**src/rtl/ula_pkg.sv**
```systemverilog
// Shared types for the ALU sequencer: default widths, the captured ALU
// result record and the sequencer state encoding.
package ula_pkg;

  localparam int ULA_WIDTH = 6;
  localparam int ULA_SEL_W = 4;

  typedef struct packed {
    logic [ULA_WIDTH-1:0] O;
    logic                 Overflow;
    logic                 Zero;
  } ula_res_t;

  typedef enum logic [1:0] {
    IDLE  = 2'd0,
    DRIVE = 2'd1,
    EMIT  = 2'd2
  } ula_seq_state_t;

endpackage

```
**src/rtl/ula_res_buf.sv**
```systemverilog
// Result buffer: one ula_res_t entry per swept Sel value. Written by the
// sweep counter, read combinationally by the emit side. Storage is not reset;
// every entry is rewritten before it is read in a sweep.
module ula_res_buf
  import ula_pkg::*;
#(
  parameter int NUM_OPS = 8,
  parameter int AW      = $clog2(NUM_OPS)
) (
  input  logic          i_clk,
  input  logic          i_we,
  input  logic [AW-1:0] i_wr_addr,
  input  ula_res_t      i_wr_data,
  input  logic [AW-1:0] i_rd_addr,
  output ula_res_t      o_rd_data
);

  ula_res_t r_mem [NUM_OPS];

  // Capture one ALU result per DRIVE cycle
  always_ff @(posedge i_clk) begin
    if (i_we) begin
      r_mem[i_wr_addr] <= i_wr_data;
    end
  end

  assign o_rd_data = r_mem[i_rd_addr];

endmodule

```
**src/rtl/ula_sequenciador.sv**
```systemverilog
// Sequential driver for the combinational arithmetic ALU. Accepts an operand
// pair, sweeps Sel 0..NUM_OPS-1 (one op per cycle, each result sampled after
// a full cycle of settle), buffers the results and streams them out over a
// valid/ready handshake with data held stable while stalled.
module ula_sequenciador
  import ula_pkg::*;
#(
  parameter int WIDTH   = ULA_WIDTH,
  parameter int SEL_W   = ULA_SEL_W,
  parameter int NUM_OPS = 8
) (
  input  logic             Clk,
  input  logic             Reset_n,
  input  logic             In_valid,
  output logic             In_ready,
  input  logic [WIDTH-1:0] In_A,
  input  logic [WIDTH-1:0] In_B,
  output logic [WIDTH-1:0] ALU_A,
  output logic [WIDTH-1:0] ALU_B,
  output logic [SEL_W-1:0] ALU_Sel,
  output logic             ALU_Reset,
  input  logic [WIDTH-1:0] ALU_O,
  input  logic             ALU_Overflow,
  input  logic             ALU_Zero,
  output logic             Out_valid,
  input  logic             Out_ready,
  output logic [SEL_W-1:0] Out_sel,
  output logic [WIDTH-1:0] Out_O,
  output logic             Out_Overflow,
  output logic             Out_Zero,
  output logic             Out_last,
  output logic             Any_overflow
);

  localparam int               CNT_W    = $clog2(NUM_OPS + 1);
  localparam int               AW       = $clog2(NUM_OPS);
  localparam logic [CNT_W-1:0] LAST_IDX = CNT_W'(NUM_OPS - 1);

  ula_seq_state_t   r_state;
  ula_seq_state_t   w_next;
  logic [CNT_W-1:0] r_sel;
  logic [CNT_W-1:0] r_idx;
  logic [WIDTH-1:0] r_alu_a;
  logic [WIDTH-1:0] r_alu_b;
  logic             r_any_ovf;
  ula_res_t         r_out;
  logic [SEL_W-1:0] r_out_sel;

  logic             w_accept;
  logic             w_drive_last;
  logic             w_emit_hs;
  logic             w_emit_last;
  logic             w_buf_we;
  logic [AW-1:0]    w_wr_addr;
  logic [AW-1:0]    w_rd_addr;
  ula_res_t         w_wr_data;
  ula_res_t         w_rd_data;

  // State register
  always_ff @(posedge Clk or negedge Reset_n) begin
    if (!Reset_n) begin
      r_state <= IDLE;
    end else begin
      r_state <= w_next;
    end
  end

  // Next state, handshake strobes and handshake outputs
  always_comb begin
    w_next       = r_state;
    w_accept     = 1'b0;
    w_drive_last = 1'b0;
    w_emit_hs    = 1'b0;
    w_emit_last  = (r_idx == LAST_IDX);
    In_ready     = 1'b0;
    Out_valid    = 1'b0;
    Out_last     = 1'b0;
    case (r_state)
      IDLE: begin
        In_ready = 1'b1;
        if (In_valid) begin
          w_accept = 1'b1;
          w_next   = DRIVE;
        end
      end
      DRIVE: begin
        if (r_sel == LAST_IDX) begin
          w_drive_last = 1'b1;
          w_next       = EMIT;
        end
      end
      EMIT: begin
        Out_valid = 1'b1;
        Out_last  = w_emit_last;
        w_emit_hs = Out_ready;
        if (Out_ready && w_emit_last) begin
          w_next = IDLE;
        end
      end
      default: w_next = IDLE;
    endcase
  end

  // Operand latch, sweep counter and overflow accumulator; operands and Sel
  // hold outside DRIVE so the ALU does not toggle
  always_ff @(posedge Clk or negedge Reset_n) begin
    if (!Reset_n) begin
      r_alu_a   <= '0;
      r_alu_b   <= '0;
      r_sel     <= '0;
      r_any_ovf <= 1'b0;
    end else if (w_accept) begin
      r_alu_a   <= In_A;
      r_alu_b   <= In_B;
      r_sel     <= '0;
      r_any_ovf <= 1'b0;
    end else if (r_state == DRIVE) begin
      r_any_ovf <= r_any_ovf | ALU_Overflow;
      if (!w_drive_last) begin
        r_sel <= r_sel + 1'b1;
      end
    end
  end

  // Emit index and registered output beat; the next entry is preloaded on
  // each handshake so Out_* only change when the consumer takes a beat
  always_ff @(posedge Clk or negedge Reset_n) begin
    if (!Reset_n) begin
      r_idx     <= '0;
      r_out     <= '0;
      r_out_sel <= '0;
    end else if (w_drive_last) begin
      r_idx     <= '0;
      r_out     <= w_rd_data;
      r_out_sel <= '0;
    end else if (w_emit_hs && !w_emit_last) begin
      r_idx     <= r_idx + 1'b1;
      r_out     <= w_rd_data;
      r_out_sel <= SEL_W'(r_idx + 1'b1);
    end
  end

  // Entry 0 is read while leaving DRIVE; during EMIT the following entry is
  // read so it is ready at the handshake edge
  assign w_rd_addr = (r_state == DRIVE) ? '0 : AW'(r_idx + 1'b1);
  assign w_wr_addr = AW'(r_sel);
  assign w_buf_we  = (r_state == DRIVE);
  assign w_wr_data = '{O: ALU_O, Overflow: ALU_Overflow, Zero: ALU_Zero};

  ula_res_buf #(
    .NUM_OPS (NUM_OPS),
    .AW      (AW)
  ) u_res_buf (
    .i_clk     (Clk),
    .i_we      (w_buf_we),
    .i_wr_addr (w_wr_addr),
    .i_wr_data (w_wr_data),
    .i_rd_addr (w_rd_addr),
    .o_rd_data (w_rd_data)
  );

  assign ALU_A        = r_alu_a;
  assign ALU_B        = r_alu_b;
  assign ALU_Sel      = SEL_W'(r_sel);
  assign ALU_Reset    = 1'b0;
  assign Out_sel      = r_out_sel;
  assign Out_O        = r_out.O;
  assign Out_Overflow = r_out.Overflow;
  assign Out_Zero     = r_out.Zero;
  assign Any_overflow = r_any_ovf;

endmodule

```
**config.mk**
```make
export PLATFORM = asap7
export DESIGN_NAME = ula_sequenciador
export DESIGN_NICKNAME = d
export VERILOG_FILES = /design/src/rtl/ula_pkg.sv /design/src/rtl/ula_res_buf.sv /design/src/rtl/ula_sequenciador.sv
export SDC_FILE = /design/constraint.sdc
export NUM_CORES = 1
export LEC_CHECK = 0
export BUFFER_PORTS_ARGS = -buffer_cell BUFx2_ASAP7_75t_R
export CORE_MARGIN = 1.2
export CORE_UTILIZATION = 59
export CORNER = TC
export CTS_CLUSTER_SIZE = 28
export DETAILED_ROUTE_END_ITERATION = 6
export GPL_TIMING_DRIVEN = 0
export PLACE_DENSITY = 0.82
export REMOVE_ABC_BUFFERS = 1
export SETUP_SLACK_MARGIN = 2.0
export SLEW_MARGIN = 20
export SYNTH_ARGS = -nofsm -noshare
export SYNTH_HDL_FRONTEND = slang
export SYNTH_HIERARCHICAL = 1
export SYNTH_MINIMUM_KEEP_SIZE = 0
export SYNTH_SLANG_ARGS = --single-unit
```
**constraint.sdc**
```tcl
# times in ps, capacitances in fF
create_clock -name Clk -period 378 [get_ports Clk]
set_clock_uncertainty 10 [all_clocks]
set_input_delay 56.7 -clock Clk [delete_from_list [all_inputs] [get_ports Clk]]
set_output_delay 56.7 -clock Clk [all_outputs]
set_load 0.5 [all_outputs]
```
Word level (Yosys, flattened, before mapping)
Memory sizes are Yosys's and may differ from the RTL's.
Index checks and enable logic that the tools add are counted.
{"block": "op_classes", "add_sub_neg": 2, "n_eq_ne": 8, "muxes": 24, "bitwise_logic": 1, "n_reduce_logical": 8}
{"op": "2-to-1 mux 4 bit", "count": 5}
{"op": "2-to-1 mux 8 bit", "count": 2}
{"op": "2-to-1 mux 1 bit", "count": 12}
{"op": "adder 4 x 1 -> 4 bit (second input constant)", "count": 2}
{"op": "equality test 4 x 3 -> 1 bit (second input constant)", "count": 2}
{"op": "!= test 2 bit (second input constant)", "count": 4}
{"op": "2-to-1 mux 2 bit", "count": 3}
{"op": "case mux 2 bit (3 select lines)", "count": 1}
{"op": "nonzero test 2 bit", "count": 2}
{"op": "2-to-1 mux 3 bit", "count": 1}
{"op": "AND reduction 3 bit", "count": 1}
{"op": "equality test 2 x 1 -> 1 bit (second input constant)", "count": 1}
{"op": "equality test 2 bit (second input constant)", "count": 1}
{"op": "logical AND 1 bit", "count": 2}
{"op": "logical NOT 2 bit", "count": 1}
{"op": "AND reduction 2 bit", "count": 1}
{"op": "logical NOT 1 bit", "count": 1}
{"op": "bitwise OR 1 bit", "count": 1}
{"block": "word_totals", "reg_bits": 31, "mem_bits_rw": 64, "in_bits": 24, "output_inout_bits": 33, "wordCells": 53, "mem_count": 1}
{"name": "u_res_buf.r_mem", "words": 8, "word_bits": 8, "rd": 1, "rd_ports_with_merged_regs": 0, "wr": 1, "line_no": "ula_res_buf.sv:18", "text": "ula_res_t r_mem [NUM_OPS];"}

Depth between registers and ports, before layout
Gate-level depths: netlist of the first run.
{"block": "logic_depth", "word_depth": 6, "depth_mapped": 10, "depth_no_buf": 8}

Cells and area by module
The synthesis of the first run kept the hierarchy.
{"module": "ula_res_buf", "n_inst": 1, "cells_per_inst": 337, "area_each_um2": 43.769, "seq_area_each_um2": 18.662}
{"module": "ula_sequenciador", "n_inst": 1, "cells_per_inst": 158, "area_each_um2": 22.249, "seq_area_each_um2": 11.751}

Worst setup path after synthesis of the first run
Ideal clock, no wire load.
{"block": "synth_timing", "path_type": "register to register", "from": "reg r_state[0]", "to": "reg r_out (netlist bit Out_O[1])", "setup_time_ps": 8.5, "arrival_ps": 295.9, "required_ps": 359.5, "setup_slack_ps": 63.6, "stages_incl_launch_ff": 11, "path_buffers": 3, "period_less_slack_ps": 314.4, "path_cell_list": "DFFASRHQNx1 BUFx3 INVx1 NAND2x1 AND2x2 BUFx12f BUFx12f NAND2x1 OA211x2 OR4x1 AO21x2"}
{"item": "start, declared", "line_no": "ula_sequenciador.sv:39", "text": "ula_seq_state_t r_state;"}
{"item": "start signal, assigned", "line_no": "ula_sequenciador.sv:64", "text": "r_state <= w_next;"}
{"item": "end signal, assigned", "line_no": "ula_sequenciador.sv:134", "text": "r_out <= w_rd_data;"}
{"item": "end signal, assigned", "line_no": "ula_sequenciador.sv:138", "text": "r_out <= w_rd_data;"}
{"item": "end, declared", "line_no": "ula_sequenciador.sv:46", "text": "ula_res_t r_out;"}

==> metrics.md, run 1 <==
| Metric | Value |
|---|---|
| Setup TNS | 0 ps |
| RSZ-0062 raised after global routing | false |
| Max_slew headroom | 0.498 |
| Rows | 38 |
| M3 WL | 564 µm |
| Routability Congestion | 0.550 |
| Crit-path max cell delay | 91 ps |
| I/O pins | 57 |
| Register bit total from synthesis | 95 |
| Post-synth top flop | DFFHQNx1 |
| CTS root buffer | BUFx2 |
| CP Capture Type | flop |
| Via-per-instance ratio | 6.78 |
| Synth Instances | 495 |
| Synth Warn # | 33 |
| Crit share post-route | 0.959 |
| Final Power | 1.55 mW |
| Max Slew Vio Count | 0 |
| Ys async rst share | 0.326 |
| Synth top cells by count | AO21x1, INVx1, DFFHQNx1 |
| Fraction of layout cells with a size suffix above 1 | 0.307 |
| Yosys cell types | 30 |
| Highest metal used | M5 |
| Initial Util | 0.611 |
| CTS sink count | 95 |
| DRT M2 WL | 431 µm |
| DRC | 0 |
| WL/cell | 1.75 µm |
| Crit path depth | 8 |
| CTS Buf Count | 9 |
| Sum of buffers and inverters on the critical path | 2 |
| Largest net degree at the start of global routing | 32 |
| TritonCTS clock tree | built |
| Final HPWL DP | 783 µm |
| Final ANT Viol Nets | 0 |
| Total wire length | 1150 µm |
| Status | complete, no violations |
| CP cell instances | XOR2x2 > AND2x6 > BUFx12f > BUFx12f > NAND2x1 > OA211x2 > OR4x1 > AO21x1 |
| Die Area | 168 µm² |
| Worst min path class | in -> async |
| Static Leak | 54.3 nW |
| Die height | 13.0 µm |
| Port bufs | 55 |
| Maximum clock insertion buffer count | 2 |
| Slowest-stage cell, CP | DFFASRHQNx1 |
| Antenna fix cells | 0 |
| Reg2reg path depth | 8 |
| Sequential fraction of the synthesis area | 0.461 |
| Slew @ Worst Pin | 161 ps |
| DP Area | 69.8 µm² |
| Clock-pin transition on the worst setup and hold timing paths | 43 ps |
| Critical Path RT | 434 ps |
| Total GRT Usage | 0.0855 |
| Core area | 108 µm² |
| Crit start category | flop |
| Global-route wire length before repair | 1860 µm |
| Hold Violations, Final | 0 |
| Critical Path AT | 418 ps |
| Synth area leader | DFFHQNx1 |
| Design area | 72.3 µm² |
| Most frequent CP cell | BUFx12f |
| Area growth, synth to finish | 9.54% |
| Total gr overflow | 0 |
| Max Cap Viol | 0 |
| Setup violators final | 0 |
| FMAX | 2760 MHz |
| Vias in the first global route | 4082 |
| Vias | 4445 |
| Syn avg cell area | 0.133 µm² |
| Top cells by area, synth | DFFHQNx1, DFFASRHQNx1, AO21x1, OA211x2, NAND2x1 |
| Final net count | 600 |
| Worst path top cell family by delay | flip-flops |
| H-Tree Depth | 3 |
| WHS | 7.81 ps |
| Synth top area share | 0.283 |
| PD cells | 21400 nW/µm² |
| Cell with the most instances after synthesis | AO21x1 |
| Kind of critical path | reg -> reg |
| Fill cells | 550 |
| Initial DRC Count | 106 |
| Worst-path fanout max | 24 |
| Pre-Repair DR Iteration Count | 2 |
| Worst IR Drop VDD | 0.0102 V |
| Post-Syn Area | 66.0 µm² |
| Worst-skew pair later-pin latency | 68 ps |
| DR WL M4 | 121 µm |
| Die X | 13.0 µm |
| Tmin final | 362 ps |
worst reg2reg max path, delay by kind of cell (launching register included):
kind / cells / stage delay, ps
buffers and inverters: 2 / 59
and+or+nand+nor: 3 / 94
DFF: 1 / 91
xor gates and xnor gates: 1 / 45
AOI/OAI and AO/OA: 2 / 62
registers in the layout, indices dropped and copies added, names as in the netlist:
name,count
ALU_Sel,4
u_res_buf/r_mem,64
ALU_B,6
r_state,2
Out_sel,4
Out_Overflow,1
ALU_A,6
Out_O,6
Out_Zero,1
Any_overflow,1
final timing paths:
path / from / to / slack, ps
min in group Clk: ALU_Overflow / u_res_buf/r_mem[6][1]$_DFFE_PP_ / 8
setup reg to reg: Out_sel[0]$_DFFE_PN0P_ / Out_O[0]$_DFFE_PN0P_ / 16
hold reg to reg: ALU_Sel[0]$_DFFE_PN0P_ / ALU_Sel[0]$_DFFE_PN0P_ / 48
max in group asynchronous: Reset_n / ALU_A[1]$_DFFE_PN0P_ / 311
hold / removal: Reset_n / Out_sel[2]$_DFFE_PN0P_ / 8
setup / recovery: Out_sel[0]$_DFFE_PN0P_ / Out_O[0]$_DFFE_PN0P_ / 16
power breakdown:
part	switching [mW]	leakage (nW)	total [mW]	internal (mW)
Combinational	0.374	33.2	0.782	0.408
Sequential	0.0968	19.8	0.624	0.528
Clock	0.0951	1.36	0.141	0.0457
routing by layer:
metal | GRT usage | vias up
M5 | 0.0268 | 0
M4 | 0.0212 | 35
M1 | - | 1748
M3 | 0.171 | 246
M7 | 0 | -
M6 | 0 | 0
M2 | 0.200 | 2416
per-stage QoR:
stage	cells	setup slack [ps]	util
after floorplan	493	-18.8	-
after global placement	624	-62.5	0.641
after detailed placement	626	-38.9	0.646
after CTS	643	7.95	0.660
after global routing	656	4.09	0.669
final	656	15.6	0.669
repair_timing:
action,CTS,global route
pin swaps,0,0
endpoints found under the setup margin,6,6
setup buffers,1,2
hold buffers,1,11
resized for setup,1,2
endpoints found under the hold margin,31,45
kinds of logic after synthesis:
logic type / share of synthesized area
AOI/OAI and AO/OA: 0.209
xor gates and xnor gates: 0.00486
buffers and inverters: 0.112
DFF: 0.461
other: 0.00133
and+or+nand+nor: 0.212
final cells by class:
cell class / instances / area, µm² / area share
repair buffers: 72 / 5.67 / 0.0784
well taps: 76 / 2.22 / 0.0306
clock buffers: 12 / 1.05 / 0.0145
flip-flops and latches: 95 / 30.4 / 0.421
inverters: 70 / 3.12 / 0.0431
clock inverters: 3 / 0.219 / 0.00302
tie cells: 32 / 1.40 / 0.0194
multi-input cells: 296 / 28.2 / 0.390
layout by cell type, fill, tap and decap left out, types with 6 or more instances in the layout:
| cell type | count |
|---|---|
| INVx1 | 66 |
| AO21x1 | 68 |
| NAND2x1 | 52 |
| NOR2x1 | 52 |
| DFFHQNx1 | 64 |
| BUFx2 | 77 |
| OR4x1 | 10 |
| OR3x1 | 7 |
| AND3x1 | 6 |
| OA21x2 | 16 |
| AND2x2 | 20 |
| DFFASRHQNx1 | 31 |
| OA211x2 | 42 |
| TIEHIx1 | 31 |
(Power assumes the default switching activity.)
==> run 2: changes to the inputs <==
--- a/config.mk
+++ b/config.mk
@@ -12,6 +12,7 @@
 export CTS_CLUSTER_SIZE = 28
 export DETAILED_ROUTE_END_ITERATION = 6
 export GPL_TIMING_DRIVEN = 0
+export HOLD_SLACK_MARGIN = 12.0
 export PLACE_DENSITY = 0.82
 export REMOVE_ABC_BUFFERS = 1
 export SETUP_SLACK_MARGIN = 2.0
==> run 2 against run 1 <==
Global-route usage rose by 0.26 points; highest routed layer unchanged; critical path type unchanged; via count about the same; flip-flop and latch count did not move; largest power group unchanged; cell count grew 1.8%; sequential power about the same; design area increased by 1.2%.
==> metrics.md, run 2 (synthesis gave the netlist of run 1 again) <==
| Metric | Value |
|---|---|
| Status | complete, no violations (unchanged) |
| Crit-path max cell delay | 90 ps (was 91 ps) |
| Static Leak | 55.2 nW (was 54.3 nW) |
| Most frequent CP cell | BUFx12f (unchanged) |
| Global-route wire length before repair | 1920 µm (was 1860 µm) |
| Core area | 108 µm² (unchanged) |
| Final net count | 612 (was 600) |
| Initial DRC Count | 93 (was 106) |
| Worst-skew pair later-pin latency | 68 ps (about the same) |
| Die height | 13.0 µm (unchanged) |
| CP Capture Type | flop (unchanged) |
| WHS | 16.8 ps (was 7.81 ps) |
| Hold Violations, Final | 0 (unchanged) |
| Pre-Repair DR Iteration Count | 3 (was 2) |
| PD cells | 21200 nW/µm² (was 21400 nW/µm²) |
| Initial Util | 0.611 (unchanged) |
| Reg2reg path depth | 8 (unchanged) |
| Most common cell after layout, fill and taps aside | BUFx2 (unchanged) |
| Vias in the first global route | 4195 (was 4082) |
| Largest reg by FF count | u_res_buf/r_mem (unchanged) |
| Rows | 38 (unchanged) |
| Most used routing layer | M2 (unchanged) |
| M4 capacity usage during global routing | 0.0200 (was 0.0212) |
| Total gr overflow | 0 (unchanged) |
| Setup violators final | 0 (unchanged) |
| Max Cap Viol | 0 (unchanged) |
| Die Area | 168 µm² (unchanged) |
| Max Slew Vio Count | 0 (unchanged) |
| Routability Congestion | 0.550 (unchanged) |
| Antenna fix cells | 0 (unchanged) |
| Final ANT Viol Nets | 0 (unchanged) |
| Via-per-instance ratio | 6.65 (was 6.78) |
| Fraction of layout cells with a size suffix above 1 | 0.321 (was 0.307) |
| Total wire length | 1170 µm (was 1150 µm) |
| CP cell instances | XOR2x2 > AND2x6 > BUFx12f > BUFx12f > NAND2x1 > OA211x2 > OR4x1 > AO21x2 (was XOR2x2 > AND2x6 > BUFx12f > BUFx12f > NAND2x1 > OA211x2 > OR4x1 > AO21x1) |
| Slowest-stage cell, CP | DFFASRHQNx1 (unchanged) |
| CTS Buf Count | 9 (unchanged) |
| Final HPWL DP | 783 µm (unchanged) |
| Critical register-to-register path startpoint | Out_sel[0]$_DFFE_PN0P_ (unchanged) |
| Crit share post-route | 0.959 (about the same) |
| Port bufs | 55 (unchanged) |
| Worst-path fanout max | 24 (unchanged) |
| FMAX | 2760 MHz (about the same) |
| WL/cell | 1.75 µm (about the same) |
| Max_slew headroom | 0.496 (was 0.498) |
| R2r setup slk | 15 ps (was 16 ps) |
| Maximum clock insertion buffer count | 2 (unchanged) |
| Critical Path AT | 418 ps (about the same) |
| Area growth, synth to finish | 10.9% (was 9.54%) |
| Reg-to-Reg End | Out_O[4]$_DFFE_PN0P_ (was Out_O[0]$_DFFE_PN0P_) |
| Worst IR Drop VDD | 0.0103 V (was 0.0102 V) |
| GRT M2 Usage | 0.205 (was 0.200) |
| CTS sink count | 95 (unchanged) |
| RSZ-0062 raised after global routing | false (unchanged) |
| DRC | 0 (unchanged) |
| Place WS | -38.9 ps (unchanged) |
| Tmin final | 363 ps (was 362 ps) |
| Clock-pin transition on the worst setup and hold timing paths | 44 ps (was 43 ps) |
| CTS root buffer | BUFx2 (unchanged) |
| Most frequent cells in the layout | BUFx2, AO21x1, INVx1, DFFHQNx1 (unchanged) |
| Worst min path class | in -> async (unchanged) |
| Crit start category | flop (unchanged) |
| Die X | 13.0 µm (unchanged) |
| Vias | 4444 (was 4445) |
| Final worst setup slack | 15.5 ps (was 15.6 ps) |
| Slew @ Worst Pin | 161 ps (about the same) |
| TritonCTS clock tree | built (unchanged) |
| H-Tree Depth | 3 (unchanged) |
| Total GRT Usage | 0.0881 (was 0.0855) |
| Critical Path RT | 434 ps (about the same) |
| Kind of critical path | reg -> reg (unchanged) |
| M3 GRT Util | 0.179 (was 0.171) |
| Max reg flops | 64 (unchanged) |
| Largest net degree at the start of global routing | 25 (was 32) |
| I/O pins | 57 (unchanged) |
-- run 2: cell types whose count changed in the layout (fill, tap and decap cells not counted) --
cell and change:
BUFx2 +12
-- run 2: metrics by stage --
stage | TNS [ps] | total power, mW | cells | util | area (µm²)
5_1_grt | 0 | 1.61 | 668 | 0.677 | 73.2
6_report | 0 | 1.55 | 668 | 0.677 | 73.2
2_1_floorplan | -137 | 1.25 | 493 | - | 63.1
4_1_cts | 0 | 1.55 | 666 | 0.675 | 73.0
3_5_place_dp | -196 | 1.41 | 626 | 0.646 | 69.8
3_3_place_gp | -469 | 1.38 | 624 | 0.641 | 69.3
-- run 2: area by class of cell --
class                   instances  area (µm²)
flip-flops and latches         95        30.4
clock buffers                  12        1.05
multi-input cells             296        28.2
tie cells                      32        1.40
well taps                      76        2.22
inverters                      70        3.12
repair buffers                 84        6.55
clock inverters                 3       0.219
fillers                       543        34.8
-- run 2: worst max-delay path by stage --
stage | from | endpoint | slack [ps]
5_1_grt | Out_sel[0]$_DFFE_PN0P_ | Out_O[5]$_DFFE_PN0P_ | 4
6_report | Out_sel[0]$_DFFE_PN0P_ | Out_O[4]$_DFFE_PN0P_ | 15
2_1_floorplan | r_state[0]$_DFFE_PN0P_ | Out_O[1]$_DFFE_PN0P_ | -19
3_5_place_dp | r_state[0]$_DFFE_PN0P_ | Out_O[3]$_DFFE_PN0P_ | -39
4_1_cts | Out_sel[0]$_DFFE_PN0P_ | Out_last | 8
3_3_place_gp | r_state[0]$_DFFE_PN0P_ | Out_O[1]$_DFFE_PN0P_ | -62
-- run 2: metal layers --
metal | wire (µm) | vias to the layer above
M1 | - | 1772
M2 | 433 | 2375
M3 | 577 | 263
M4 | 125 | 34
M5 | 33 | 0
M6 | 0 | 0
M7 | 0 | -
-- run 2: critical path, delay by kind of cell (launching register included) --
kind                      cells  cell delay, ps
DFF                           1              90
and+or+nand+nor               3              87
AOI/OAI and AO/OA             2              62
buffers and inverters         2              53
xor gates and xnor gates      1              44
-- run 2: power breakdown --
| group | internal (mW) | leakage [nW] | switching, mW |
|---|---|---|---|
| registers | 0.528 | 19.8 | 0.0964 |
| clock network | 0.0457 | 1.36 | 0.0959 |
| logic | 0.410 | 34.0 | 0.375 |
| total | 0.983 | 55.2 | 0.567 |
-- run 2: repair_timing --
item	in CTS	in global routing
resized for setup	1	2
setup buffers	1	2
hold buffers	24	0
hold endpoints to repair	110	0
endpoints found under the setup margin	6	6
==> run 3: changes to the inputs <==
==> constraint.sdc (replaced) <==
# times in ps, capacitances in fF
create_clock -name Clk -period 360 [get_ports Clk]
set_clock_uncertainty 10 [all_clocks]
set_input_delay 54 -clock Clk [delete_from_list [all_inputs] [get_ports Clk]]
set_output_delay 54 -clock Clk [all_outputs]
set_load 0.5 [all_outputs]
==> run 3 against run 2 <==
Combinational power up 9.0%; routed wire length grew 2.9%; first-iteration DRC count is 8.6% higher; total power rose by 7.0%; design area is 0.98% higher; setup slack worse by 6.8 ps; non-clock buffer count grew 6; highest routed layer unchanged; sequential share of layout area fell by 0.40 points; sequential power increased by 4.8%; via count up 1.5%; global-route usage is essentially flat.
==> metrics.md, run 3 (synthesis gave the netlist of run 1 again) <==
| Metric | Value |
|---|---|
| Port bufs | 55 (unchanged) |
| Worst IR Drop VDD | 0.0103 V (about the same) |
| CTS sink count | 95 (unchanged) |
| Total wire length | 1200 µm (was 1170 µm) |
| Die X | 13.0 µm (unchanged) |
| CTS Buf Count | 9 (unchanged) |
| Sequential cell area | 30.4 µm² (unchanged) |
| FMAX | 2850 MHz (was 2760 MHz) |
| Initial DRC Count | 101 (was 93) |
| Slew @ Worst Pin | 161 ps (about the same) |
| CP cell instances | XOR2x2 > AND2x6 > BUFx12f > BUFx12f > NAND2x1 > OA211x2 > OR4x1 > AO21x2 (unchanged) |
| Max Slew Vio Count | 0 (unchanged) |
| Rows | 38 (unchanged) |
| CP Capture Type | flop (unchanged) |
| Place WS | -56.9 ps (was -38.9 ps) |
| Final ANT Viol Nets | 0 (unchanged) |
| PD cells | 22400 nW/µm² (was 21200 nW/µm²) |
| Tmin final | 351 ps (was 363 ps) |
| Max_slew headroom | 0.497 (was 0.496) |
| Vias in the first global route | 4186 (was 4195) |
| Hold path start | ALU_O[5] |
| Reg2reg path depth | 8 (unchanged) |
| Reg-to-Reg End | Out_O[3]$_DFFE_PN0P_ (was Out_O[4]$_DFFE_PN0P_) |
| Largest net degree at the start of global routing | 32 (was 25) |
| Largest reg by FF count | u_res_buf/r_mem (unchanged) |
| R2r setup slk | 9 ps (was 15 ps) |
| Routability Congestion | 0.550 (unchanged) |
| Worst min path class | in -> reg (was in -> async) |
| Die Area | 168 µm² (unchanged) |
| I/O pins | 57 (unchanged) |
| Most frequent cells in the layout | BUFx2, AO21x1, INVx1, DFFHQNx1, NOR2x1 (was BUFx2, AO21x1, INVx1, DFFHQNx1) |
| Clock-pin transition on the worst setup and hold timing paths | 45 ps (was 44 ps) |
| Multi-input gate area in the final layout | 28.4 µm² (was 28.2 µm²) |
| Area growth, synth to finish | 11.9% (was 10.9%) |
| Final HPWL DP | 783 µm (unchanged) |
| Dpl cells | 626 (unchanged) |
| Fill cells | 543 (unchanged) |
| Critical Path RT | 415 ps (was 434 ps) |
| Crit share post-route | 0.976 (was 0.959) |
| Crit-path max cell delay | 84 ps (was 90 ps) |
| Slowest-stage cell, CP | DFFASRHQNx1 (unchanged) |
| Critical Path AT | 406 ps (was 418 ps) |
| H-Tree Depth | 3 (unchanged) |
| Final net count | 619 (was 612) |
| Status | complete, no violations (unchanged) |
| Hold Violations, Final | 0 (unchanged) |
| Die height | 13.0 µm (unchanged) |
| Fin util | 0.684 (was 0.677) |
| Global-route wire length before repair | 1920 µm (about the same) |
| Via-per-instance ratio | 6.68 (was 6.65) |
| RSZ-0062 raised after global routing | false (unchanged) |
| Hold Path Cell Cnt | 3 |
| DRC | 0 (unchanged) |
| TritonCTS clock tree | built (unchanged) |
| Vias | 4511 (was 4444) |
| Core area | 108 µm² (unchanged) |
| Static Leak | 55.9 nW (was 55.2 nW) |
| Setup TNS | 0 ps (unchanged) |
| Most frequent CP cell | BUFx12f (unchanged) |
| Max Cap Viol | 0 (unchanged) |
| Critical register-to-register path startpoint | Out_sel[0]$_DFFE_PN0P_ (unchanged) |
| Initial Util | 0.611 (unchanged) |
| Total gr overflow | 0 (unchanged) |
| Maximum clock insertion buffer count | 2 (unchanged) |
| Hold Path End | u_res_buf/r_mem[1][7]$_DFFE_PP_ |
| Worst-path fanout max | 24 (unchanged) |
| Fraction of layout cells with a size suffix above 1 | 0.332 (was 0.321) |
| Total GRT Usage | 0.0878 (was 0.0881) |
| CTS root buffer | BUFx2 (unchanged) |
| Pre-Repair DR Iteration Count | 3 (unchanged) |
| Final worst setup slack | 8.72 ps (was 15.5 ps) |
| Non-filler cells, final | 675 (was 668) |
| Most common cell after layout, fill and taps aside | BUFx2 (unchanged) |
| Crit start category | flop (unchanged) |
| Max reg flops | 64 (unchanged) |
| Setup violators final | 0 (unchanged) |
| Worst-skew pair later-pin latency | 69 ps (was 68 ps) |
| WL/cell | 1.78 µm (was 1.75 µm) |
| Antenna fix cells | 0 (unchanged) |
| Kind of critical path | reg -> reg (unchanged) |
[run 3: layout make-up]
type / count / area share
Clock buffer: 12 / 0.0142
Clock inverter: 3 / 0.00296
Inverter: 70 / 0.0424
Multi-Input combinational cell: 297 / 0.385
Sequential cell: 95 / 0.412
Tap cell: 76 / 0.0300
Tie cell: 32 / 0.0189
Timing Repair Buffer: 90 / 0.0953
[run 3: per-layer routing]
layer | vias to the layer above | share of wire | wire length [µm] | GRT usage
M7 | - | 0 | 0 | 0
M6 | 0 | 0 | 0 | 0
M5 | 0 | 0.028 | 34 | 0.0268
M4 | 35 | 0.10 | 125 | 0.0198
M3 | 272 | 0.49 | 592 | 0.176
M2 | 2417 | 0.37 | 450 | 0.206
M1 | 1787 | - | - | -
[run 3: stage by stage]
step                area [µm²]  hold slack [ps]  power (mW)
floorplan                 63.1             22.8        1.31
global placement          69.3             49.8        1.44
detailed placement        69.8             50.7        1.48
CTS                       73.1             14.0        1.63
global route              73.9             13.0        1.72
finish                    73.9             18.1        1.66
[run 3: power by group]
part           total [mW]  internal [mW]  switching [mW]
clock network       0.149         0.0480           0.101
logic               0.856          0.446           0.409
registers           0.654          0.554           0.100
[run 3: what timing repair did]
| item | in CTS | in global routing |
|---|---|---|
| setup endpoints to repair | 25 | 5 |
| setup buffers | 3 | 2 |
| pin swaps | 1 | 2 |
| hold buffers | 23 | 4 |
| endpoints found under the hold margin | 110 | 7 |
| gates resized for setup | 3 | 2 |
| cloned | 0 | 2 |
[run 3: worst max-delay path by stage]
stage | start | endpoint | slack (ps) | cells after the start
floorplan | r_state[0]$_DFFE_PN0P_ | Out_O[1]$_DFFE_PN0P_ | -37 | 7
global placement | r_state[0]$_DFFE_PN0P_ | Out_O[1]$_DFFE_PN0P_ | -80 | 7
detailed placement | r_state[0]$_DFFE_PN0P_ | Out_O[3]$_DFFE_PN0P_ | -57 | 9
CTS | r_state[0]$_DFFE_PN0P_ | Out_O[3]$_DFFE_PN0P_ | 3 | 9
global route | Out_sel[0]$_DFFE_PN0P_ | Out_O[5]$_DFFE_PN0P_ | 3 | 8
finish | Out_sel[0]$_DFFE_PN0P_ | Out_O[3]$_DFFE_PN0P_ | 9 | 8
[run 3: worst max-delay path, delay by kind of cell (launching register included)]
family	cells	cell delay [ps]
AOI/OAI and AO/OA	2	64
xor gates and xnor gates	1	46
buffers and inverters	2	49
DFF	1	84
and+or+nand+nor	3	84
